==> config.mk <==
export PLATFORM = ihp-sg13g2
export DESIGN_NAME = wb_port_arbiter
export DESIGN_NICKNAME = d
export VERILOG_FILES = /design/src/rtl/wb_port_arbiter.sv
export SDC_FILE = /design/constraint.sdc
export NUM_CORES = 1
export LEC_CHECK = 0
export ABC_AREA = 1
export BUFFER_PORTS_ARGS = -buffer_cell sg13g2_buf_2
export CORE_ASPECT_RATIO = 1.75
export CORE_MARGIN = 30
export CORE_UTILIZATION = 45
export CTS_CLUSTER_DIAMETER = 150
export DETAILED_ROUTE_END_ITERATION = 6
export HOLD_SLACK_MARGIN = 0.12
export PLACE_DENSITY = 0.68
export SLEW_MARGIN = 10
export SYNTH_ARGS = -nofsm -noshare
export SYNTH_HDL_FRONTEND = slang
export SYNTH_SLANG_ARGS = --single-unit
==> constraint.sdc <==
create_clock -name clk -period 3.95 [get_ports clk]
set_input_delay 0.1975 -clock clk [delete_from_list [all_inputs] [get_ports clk]]
set_output_delay 0.1975 -clock clk [all_outputs]
set_load 0.02 [all_outputs]
==> src/rtl/wb_port_arbiter.sv <==
// Register-file write-port arbiter: the W stage always wins, and buffered
// mul/div results drain into the free slots. Pending destinations go to the hazard unit.
module wb_port_arbiter #(
    parameter int DEPTH    = 2,
    parameter int MAX_WAIT = 4
) (
    input  logic        clk,
    input  logic        reset,
    input  logic        RegWriteW,
    input  logic [4:0]  WriteRegW,
    input  logic [31:0] Result_W,
    input  logic        md_valid,
    output logic        md_ready,
    input  logic [4:0]  md_reg,
    input  logic [31:0] md_data,
    input  logic [4:0]  rsD,
    input  logic [4:0]  rtD,
    output logic        pend_rs,
    output logic        pend_rt,
    output logic        stall_req,
    output logic        RF_WE,
    output logic [4:0]  RF_A3,
    output logic [31:0] RF_WD
);

    localparam int PW = (DEPTH > 1) ? $clog2(DEPTH) : 1;
    localparam int CW = $clog2(DEPTH + 1);
    localparam int WW = $clog2(MAX_WAIT + 1);

    logic [4:0]       entReg  [DEPTH];
    logic [31:0]      entData [DEPTH];
    logic [DEPTH-1:0] entLive;
    logic [PW-1:0]    wrPtr;
    logic [PW-1:0]    rdPtr;
    logic [CW-1:0]    count;
    logic [WW-1:0]    waitCnt;

    logic wValid;
    logic empty;
    logic full;
    logic headLive;
    logic doPop;
    logic popLive;
    logic accept;
    logic doPush;
    logic anyRs;
    logic anyRt;

    assign wValid   = RegWriteW && (WriteRegW != 5'd0);
    assign empty    = (count == '0);
    assign full     = (count == CW'(DEPTH));
    assign headLive = !empty && entLive[rdPtr];
    // A squashed head still needs a free slot to leave, but never writes.
    assign doPop    = !wValid && !empty;
    assign popLive  = doPop && headLive;
    assign md_ready = !full;
    assign accept   = md_valid && md_ready;
    assign doPush   = accept && (md_reg != 5'd0);

    always_ff @(posedge clk or posedge reset) begin
        if (reset) begin
            wrPtr   <= '0;
            rdPtr   <= '0;
            count   <= '0;
            waitCnt <= '0;
            entLive <= '0;
            for (int i = 0; i < DEPTH; i++) begin
                entReg[i]  <= 5'd0;
                entData[i] <= 32'd0;
            end
        end else begin
            if (doPop) begin
                rdPtr          <= rdPtr + 1'b1;
                entLive[rdPtr] <= 1'b0;
            end
            if (wValid) begin
                for (int i = 0; i < DEPTH; i++) begin
                    if (entReg[i] == WriteRegW) entLive[i] <= 1'b0;
                end
            end
            // The push lands last so a same-cycle W write cannot squash it.
            if (doPush) begin
                wrPtr          <= wrPtr + 1'b1;
                entReg[wrPtr]  <= md_reg;
                entData[wrPtr] <= md_data;
                entLive[wrPtr] <= 1'b1;
            end
            if (doPush && !doPop)      count <= count + 1'b1;
            else if (!doPush && doPop) count <= count - 1'b1;

            if (empty || doPop)
                waitCnt <= '0;
            else if (headLive && wValid && waitCnt != WW'(MAX_WAIT))
                waitCnt <= waitCnt + 1'b1;
        end
    end

    always_comb begin
        anyRs = 1'b0;
        anyRt = 1'b0;
        for (int i = 0; i < DEPTH; i++) begin
            if (entLive[i] && entReg[i] == rsD) anyRs = 1'b1;
            if (entLive[i] && entReg[i] == rtD) anyRt = 1'b1;
        end
    end

    assign pend_rs   = anyRs && (rsD != 5'd0);
    assign pend_rt   = anyRt && (rtD != 5'd0);
    assign stall_req = (waitCnt == WW'(MAX_WAIT)) && headLive;

    always_comb begin
        RF_WE = 1'b0;
        RF_A3 = 5'd0;
        RF_WD = 32'd0;
        if (!reset) begin
            if (wValid) begin
                RF_WE = 1'b1;
                RF_A3 = WriteRegW;
                RF_WD = Result_W;
            end else if (popLive) begin
                RF_WE = 1'b1;
                RF_A3 = entReg[rdPtr];
                RF_WD = entData[rdPtr];
            end
        end
    end

endmodule

[Word level (Yosys, flattened, before mapping)]
Cells that the tools add are included.
Storage, ports and cells
  register bits after elaboration: 83
  input port bits: 88
  output and inout bits: 42
Cells by class
  add/subtract/negate cells: 5
  order comparisons: 7
  eq/ne operators: 9
  mux-type cells: 40
  bitwise operators: 5
  reduce and logical (&&, ||, !) cells: 33
Operators by type and width (number)
  32-bit two-way mux: 7
  64-bit bitwise mux: 1
  5-bit two-way mux: 7
  32-bit demux with 1-bit select: 1
  5-bit == test: 6
  1-bit logical AND: 20
  5-bit nonzero test: 4
  1-bit two-way mux: 13
  10-bit bitwise mux: 1
  2-bit two-way mux: 5
  3-bit two-way mux: 2
  5-bit demux with 1-bit select: 1
  1-bit zero test: 5
  2-bit >= comparator, second input constant: 2
  1-bit by 2-bit < comparator with 1-bit output, second input constant: 2
  1-bit NOT with 2-bit output: 2
  2-bit nonzero test: 2
  3-bit by 1-bit adder with 3-bit output, second input constant: 1
  3-bit == test, second input constant: 1
  3-bit != test, second input constant: 1
  1-bit adder, second input constant: 2
  2-bit by 1-bit adder with 2-bit output, second input constant: 1
  2-bit bitwise AND: 1
  1-bit demux with 1-bit select: 2
  8 further kinds: 9

[Depth between registers and ports, before layout]
Gate-level depths: netlist of run 1.
  depth after elaboration: 11
  depth in mapped cells: 11
  depth with buffers taken out: 9

[Worst setup path after synthesis of run 1]
No wires, ideal clock.
  path type: reg-to-output
  start: register rdPtr
  end: output port RF_A3[2]
  arrival time: 0.868 ns
  required time: 3.753 ns
  setup slack: 2.885 ns
  cell stages (with the launch flop): 9
  cell sequence: dfrbpq_1 buf_8 nand2_1 o21ai_1 and2_1 buf_4 buf_2 nand3_1 a21oi_1
Between the ends
  longest elaborated chain between the ends: 7
  elaborated cells on any way between the ends: 11
  classes of those cells: 8 x mux; 1 x bitwise; 2 x reduce/logical
Ends and longest elaborated chain
  from (decl): line 34  | logic [PW-1:0] rdPtr;
  from (signal assigned): line 73  | rdPtr <= rdPtr + 1'b1;
  1-bit NOT with 2-bit output (implied by the code) / 1-bit two-way mux (equally long branches): line 122, 52
  5-bit two-way mux (implied by the code) / 1-bit two-way mux (equally long branches): line 122, 52
  5-bit two-way mux (implied by the code) / 1-bit logical AND (equally long branches): line 122, 52
  5-bit two-way mux (implied by the code) / 1-bit logical AND (equally long branches): line 122, 55
  5-bit two-way mux *: line 120  | end else if (popLive) begin
  5-bit two-way mux *: line 116  | if (wValid) begin
  5-bit two-way mux *: line 115  | if (!reset) begin
  to (decl): line 22  | output logic [4:0] RF_A3,
Mark *: on every way between the ends. The rest lies on a longest branch, timed or not. The select of a mux whose other input is x is not followed.

[Worst setup path after layout of run 1]
  start: register rdPtr
  end: output port RF_WD[13]
Between the ends
  longest elaborated chain between the ends: 7
  elaborated cells on any way between the ends: 11
  classes of those cells: 8 x mux; 1 x bitwise; 2 x reduce/logical
Ends and longest elaborated chain
  1-bit NOT with 2-bit output (implied by the code) / 1-bit two-way mux (equally long branches): line 123, 52
  32-bit two-way mux (implied by the code) / 1-bit two-way mux (equally long branches): line 123, 52
  32-bit two-way mux (implied by the code) / 1-bit logical AND (equally long branches): line 123, 52
  32-bit two-way mux (implied by the code) / 1-bit logical AND (equally long branches): line 123, 55
  32-bit two-way mux *: line 120
  32-bit two-way mux *: line 116
  32-bit two-way mux *: line 115
  to (decl): line 23  | output logic [31:0] RF_WD
Marked as above.

==> metrics.yaml, run 1 <==
pwr:
  switching_share: 0.275
  comb_power_share: 0.288
  seqPwrFrac: 0.482
  p_clk_frac: 0.230
  powerDensity_mw_per_mm2: 339
  switchingPower_w: 0.00106
  p_leak_nw: 600
  p_int_w: 0.00279
  peakVddDrop_mv: 3.96
die:
  ios: 130
  core_mm2: 0.0197
  die_area_mm2: 0.0412
  tapCellCount: 0
  die_w_um: 167
  start_util: 0.455
  fp.dieH_um: 247
  core.rowCount: 49
route:
  wl_per_cell_um: 27.1
  drc: 0
  ant_nets: 0
  drtIter0Drc: 247
  first_pass_iters: 5
  via_per_inst: 5.94
  dr_total_vias: 4803
  wirelength_mm: 22.0
clocking:
  cts_resized: 0
  cts_root_buf: "buf_8"
  cts_sinks: 83
  numCtsBuffers: 17
  clk_pin_slew_worst_paths_ns: 0.03
  cts_tree: "built"
  max-clock-path-buffers: 2
  insertion_delay_ns: 0.30
  htreeDepth: 4
grt:
  grt_max_degree: 17
  grt.total_usage: 0.0722
  grt_pass1_vias: 4863
  grt_pass1_wl_mm: 33.4
  antenna_found_initial: 0
  grt-ovfl-total: 0
timing:
  setup_viol: 0
  finalMaxSlewViolations: 0
  min_period_over_period: 0.492
  rsz0062_at_grt: "no"
  final.setup_skew_ns: 0.0136
  fanout_violations: 1
  worst_pin_slew_ns: 0.341
  fin_crit_ns: 1.94
  slew_headroom: 0.864
  tns_ns: 0
  whs_ns: 0.145
  hold_violations: 0
  max_freq_mhz: 514
yosys:
  yosysWarnings: 1
  yosysUniqueCellTypes: 25
  ys_ff_latch: 83
  synth_comb_area_leader: "simple AND/OR/NAND/NOR gates"
  synth_area_per_cell_um2: 15.0
  synth_xor_xnor_area_share: 0.0436
  syn_nets: 689
  synth_cells: 601
  netlist_area_mm2: 0.00899
  synthMuxAreaShare: 0.0686
  synth_seq_area_share: 0.452
  synth-simple-area-share: 0.204
  synth_compound_area_frac: 0.126
worst_setup_path:
  cp_common_cell: "buf_1"
  critPathKind: "reg2out"
  cp.depth: 7
  path_cells: "buf_1 > buf_1 > buf_1 > mux2_1 > nand3_1 > a21oi_1 > buf_2"
  cp_top_family: "buffers and inverters"
  start_kind: "flop"
  cp_max_fo: 8
  cp.required_ns: 3.75
  cpMaxStageDelayCell: "buf_1"
  worstSetupStartpoint: "rdPtr$_DFFE_PP0P_"
  r2r_start: "count[0]$_DFFE_PP0P_"
  cp-end-kind: "primary output"
  r2r_cells: 13
  reg2reg_slack_ns: 2.28
  crit_buf_inv: 4
  slowest_delay_ns: 0.27
  arrival_ns: 1.75
run_status:
  violations: "max-fanout violations"
  status: "finished, violations left"
final_layout:
  syn2layout_area_growth_pct: 26.4
  stdcell_area_mm2: 0.0114
  num-fill-cells: 1102
  diodes: 0
  drive_gt1_frac: 0.189
  fin_nets: 886
  post-route-util: 0.575
placement:
  placed_area_mm2: 0.00997
  dp_hpwl_mm: 18.1
  globalplace.congestion: 0.620
  port_buffers: 129
hold_path:
  hold_path_depth: 3
  hold_path.class: "in2reg"
  min_from: "md_data[27]"
flow_run:
  drv_cap: 0
==> state kept, by name, summed over array words and instances, names as in the netlist <==
| signal | flops |
|---|---|
| entData | 64 |
| entReg | 10 |
| waitCnt | 3 |
| count | 2 |
| entLive | 2 |
| rdPtr | 1 |
| wrPtr | 1 |
==> cell type report <==
type / count / area [um2] / area share
flip-flops and latches: 83 / 4070 / 0.358
clock buffers: 17 / 749 / 0.0660
repair buffers: 227 / 2200 / 0.194
inverters: 53 / 296 / 0.0260
multi-input cells: 416 / 3980 / 0.350
clock inverters: 13 / 70.8 / 0.00623
==> through the flow <==
stage,setup slack (ns),instances,total power (W)
finish,2.01,809,0.00385
global route,1.87,809,0.00406
CTS,1.99,809,0.00386
detailed placement,2.24,744,0.00295
global placement,2.32,744,0.00290
floorplan,1.79,601,0.00271
==> cell families after synthesis <==
kind of cell,count (synthesis)
buf+inv,102
mux,34
simple gates,230
flops,83
compound gates,125
xor+xnor,27
==> layout by cell type, fill, tap and decap left out, drive strengths merged <==
| cell type | n |
|---|---|
| a21oi | 44 |
| and2 | 2 |
| buf | 209 |
| dfrbpq | 83 |
| dlygate4sd3 | 35 |
| inv | 66 |
| mux2 | 34 |
| nand2 | 141 |
| nand2b | 5 |
| nand3 | 54 |
| nand3b | 1 |
| nand4 | 1 |
| nor2 | 15 |
| nor2b | 4 |
| nor3 | 5 |
| nor4 | 2 |
| o21ai | 81 |
| xnor2 | 15 |
| xor2 | 12 |
==> tightest hold or removal path: stages <==
cell	delay (ns)
buf_2	0.06
inv_1	0.07
o21ai_1	0.08
==> cell usage after synthesis, drive strengths merged <==
master,n,area [um2]
nor3,5,45.4
nand4,1,10.9
and2,2,18.1
inv,53,296
nor2,15,109
nor2b,4,36.3
xnor2,15,218
xor2,12,174
nand2b,5,56.2
nand3b,1,12.7
dfrbpq,83,4070
nand2,141,1030
mux2,34,617
buf,49,648
a21oi,44,399
nand3,54,490
nor4,2,21.8
o21ai,81,735
==> worst paths after layout <==
| check | end |
|---|---|
| max | RF_WD[13] |
| min | entData[27]$_DFFE_PP0P_ |
| max reg2reg | entData[4]$_DFFE_PP0P_ |
| min reg2reg | entData[54]$_DFFE_PP0P_ |
| max in group asynchronous | count[1]$_DFFE_PP0P_ |
| min in group asynchronous | entData[45]$_DFFE_PP0P_ |
==> routing by layer <==
layer	GRT usage	up-vias	routed length [um]
Metal4	0.00151	7	852
Metal3	0.114	138	9900
Metal2	0.181	2222	11200
Metal1	-	2436	-
Metal5	0	-	61
==> power by group through the flow <==
| stage | registers [W] | logic, W | clock network, W |
|---|---|---|---|
| CTS | 0.00186 | 0.00111 | 0.000898 |
| detailed placement | 0.00186 | 0.00108 | 0 |
| floorplan | 0.00177 | 0.000942 | 0 |
| global placement | 0.00185 | 0.00105 | 0 |
| global route | 0.00189 | 0.00124 | 0.000933 |
| finish | 0.00185 | 0.00111 | 0.000886 |
==> what timing repair did <==
item,4_1_cts,5_1_grt
hold buffers,35,0
setup endpoints to repair,0,0
setup buffers,0,0
hold endpoints to repair,67,0
No activity file was read; power rests on OpenSTA's default activity.
==> run 2: changes to the inputs <==
- ABC_AREA: 1 -> 0
- clock period: 3.95 -> 1.95 ns (I/O delays scaled with it)
==> run 2 against run 1 <==
Effect of this change: worst hold slack worse by 0.0024 ns; global-route usage decreased by 0.081 points; sequential power grew 110%; critical endpoint is now RF_WD[18]; routed wire length fell by 1.7%; the run still ends with max-fanout violations unresolved; first-iteration DRC count shrank 17%; core utilization fell by 0.17 points.
==> metrics.yaml, run 2 <==
route:
  wirelength_mm: 21.6  # -1.7%
  first_pass_iters: 4  # -1
  drtIter0Drc: 205  # -17%
  wl_per_cell_um: 32.6  # +20%
  via_per_inst: 6.18  # +4.1%
  dr_total_vias: 4096  # -15%
  ant_nets: 0  # unchanged
  drc: 0  # unchanged
final_layout:
  final_cells: 663  # -18%
  largest_register_ffs: 64  # unchanged
  fin_nets: 740  # -16%
  final_cell_mix: "buf_2, mux2_1, dfrbpq_1"
  post-route-util: 0.574  # -0.00172
  num-fill-cells: 1024  # -7.1%
  multiInputGateArea_mm2: 0.00410  # +3.1%
  top_regs: "entData x64, entReg x10, waitCnt x3"
  diodes: 0  # unchanged
  syn2layout_area_growth_pct: 26.7
  drive_gt1_frac: 0.241  # +0.0522
  seq_area_mm2: 0.00407  # unchanged
  top_register: "entData"
  layout_commonest_cell: "buf_2"
yosys:
  netlist_top_cells_count: "mux2_1, dfrbpq_1, nand3_1, nand2_1, a21oi_1"
  synth_seq_area_share: 0.459  # +0.00659
  synth_top_cell_by_area: "dfrbpq_1"
  synthTopCellsByArea: "dfrbpq_1, mux2_1, nand3_1"
  netlist_area_mm2: 0.00886  # -1.4%
  yosysWarnings: 1  # unchanged
  synthDominantCellAreaShare: 0.459  # +0.00659
  synth_cells: 456  # -24%
  yosysUniqueCellTypes: 32  # +28%
  synth_most_common_cell: "mux2_1"
  ys_ff_latch: 83  # unchanged
  synth_area_per_cell_um2: 19.4  # +30%
  ys.flop_type: "dfrbpq_1"
  syn_nets: 544  # -21%
run_status:
  status: "finished, violations left"
  violations: "max-fanout violations"
worst_setup_path:
  path_cells: "buf_1 > buf_1 > buf_1 > mux2_1 > nand3_1 > a21oi_1 > buf_2"
  start_kind: "flop"
  arrival_ns: 1.66  # -0.09 ns
  cpMaxStageDelayCell: "buf_1"
  slowest_delay_ns: 0.26  # about the same
  cp-end-kind: "primary output"
  cp_common_cell: "buf_1"
  crit_buf_inv: 4  # unchanged
  cp.required_ns: 1.85  # -1.90 ns
  cp_top_family: "buffers and inverters"
  cp_max_fo: 8  # unchanged
  critPathKind: "reg2out"
die:
  core.rowCount: 49  # unchanged
  die_area_mm2: 0.0408  # -1.0%
  start_util: 0.453  # -0.00245
  core_mm2: 0.0196  # -0.90%
  ios: 130  # unchanged
  tapCellCount: 0  # unchanged
  fp.dieH_um: 246  # -0.54%
  die_w_um: 166  # -0.46%
clocking:
  numCtsBuffers: 17  # unchanged
  cts_tree: "built"
  post-cts-setup-buffers: 0  # unchanged
  cts-hold-fix-buffers: 37  # +5.7%
  cts_sinks: 83  # unchanged
  insertion_delay_ns: 0.30  # about the same
  cts_root_buf: "buf_8"
  clk_pin_slew_worst_paths_ns: 0.03  # about the same
  max-clock-path-buffers: 2  # unchanged
  htreeDepth: 4  # unchanged
  cts_resized: 0  # unchanged
placement:
  port_buffers: 129  # unchanged
  globalplace.congestion: 0.593  # -4.4%
  dpl_worst_slack_ns: 0.484  # -1.76 ns
  dp_hpwl_mm: 17.5  # -3.5%
  placed_cells: 596  # -20%
pwr:
  peakVddDrop_mv: 6.06  # +53%
  p_leak_nw: 611  # +1.9%
  powerDensity_mw_per_mm2: 710  # +110%
timing:
  rsz0062_at_grt: "no"
  finalMaxSlewViolations: 0  # unchanged
  final.setup_skew_ns: 0.0106  # -0.00297 ns
  fin_crit_ns: 1.76
  timing.final.ws_setup_ns: 0.193  # -1.81 ns
  worst_pin_slew_ns: 0.472  # +0.131 ns
  slew_headroom: 0.812  # -0.0524
  tns_ns: 0  # unchanged
  min_period_over_period: 0.901
  whs_ns: 0.142  # -0.00239 ns
  fanout_violations: 1  # unchanged
  hold_violations: 0  # unchanged
  max_freq_mhz: 569
  setup_viol: 0  # unchanged
hold_path:
  hold_path.class: "in2reg"
grt:
  grt_pass1_wl_mm: 32.6  # -2.5%
  grt_max_degree: 17  # unchanged
  antenna_found_initial: 0  # unchanged
  grt_pass1_vias: 4307  # -11%
  grt.total_usage: 0.0714  # -0.000811
  grt-ovfl-total: 0  # unchanged
flow_run:
  drv_cap: 0  # unchanged
-- run 2: layout make-up --
class / instances / share of cell area
inverter: 11 / 0.00550
clock inverter: 13 / 0.00631
sequential: 83 / 0.362
multi-input combinational: 320 / 0.365
clock buffer: 17 / 0.0668
timing repair buffer: 219 / 0.194
-- run 2: power by group --
group / internal [W] / switching, W
logic: 0.00135 / 0.000961
registers: 0.00342 / 0.000438
clock network: 0.00125 / 0.000553
-- run 2: logic make-up (layout without fill, tap and decap cells) --
group,after synthesis,count (layout),share of synthesized area
AND/OR/NAND/NOR,120,120,0.119
multiplexers,112,112,0.230
AO/OA/AOI/OAI,58,58,0.0641
buffers and inverters,53,260,0.0780
XOR/XNOR,30,30,0.0492
flip-flops,83,83,0.459
-- run 2: routing by layer --
metal	routed length (um)	track usage	vias up
Metal3	9210	0.106	96
Metal4	645	0.000869	0
Metal2	11700	0.188	1930
Metal1	-	-	2070
Metal5	0	0	-
-- run 2: worst reg2reg max path: stages, from the launching register on --
cell,delay [ns]
dfrbpq_1,0.19
nor2b_2,0.11
inv_1,0.10
nand3b_1,0.31
buf_2,0.23
buf_1,0.21
mux2_1,0.18
-- run 2: worst paths after layout --
check,from,endpoint,slack [ns],cells past startpoint
worst max register to register,count[1]$_DFFE_PP0P_,entData[62]$_DFFE_PP0P_,0.50,6
worst min register to register,entData[0]$_DFFE_PP0P_,entData[0]$_DFFE_PP0P_,0.31,1
worst min-delay path,RegWriteW,rdPtr$_DFFE_PP0P_,0.14,3
min in group asynchronous,reset,entData[50]$_DFFE_PP0P_,0.25,3
max in group asynchronous,reset,entReg[2]$_DFFE_PP0P_,1.21,5
worst max-delay path,rdPtr$_DFFE_PP0P_,RF_WD[18],0.19,7
-- run 2: metrics by stage --
step	power, W	instance area, um2
after floorplan	0.00565	8860
after global placement	0.00608	9800
after detailed placement	0.00614	9800
after CTS	0.00801	11200
after global routing	0.00833	11200
final	0.00797	11200
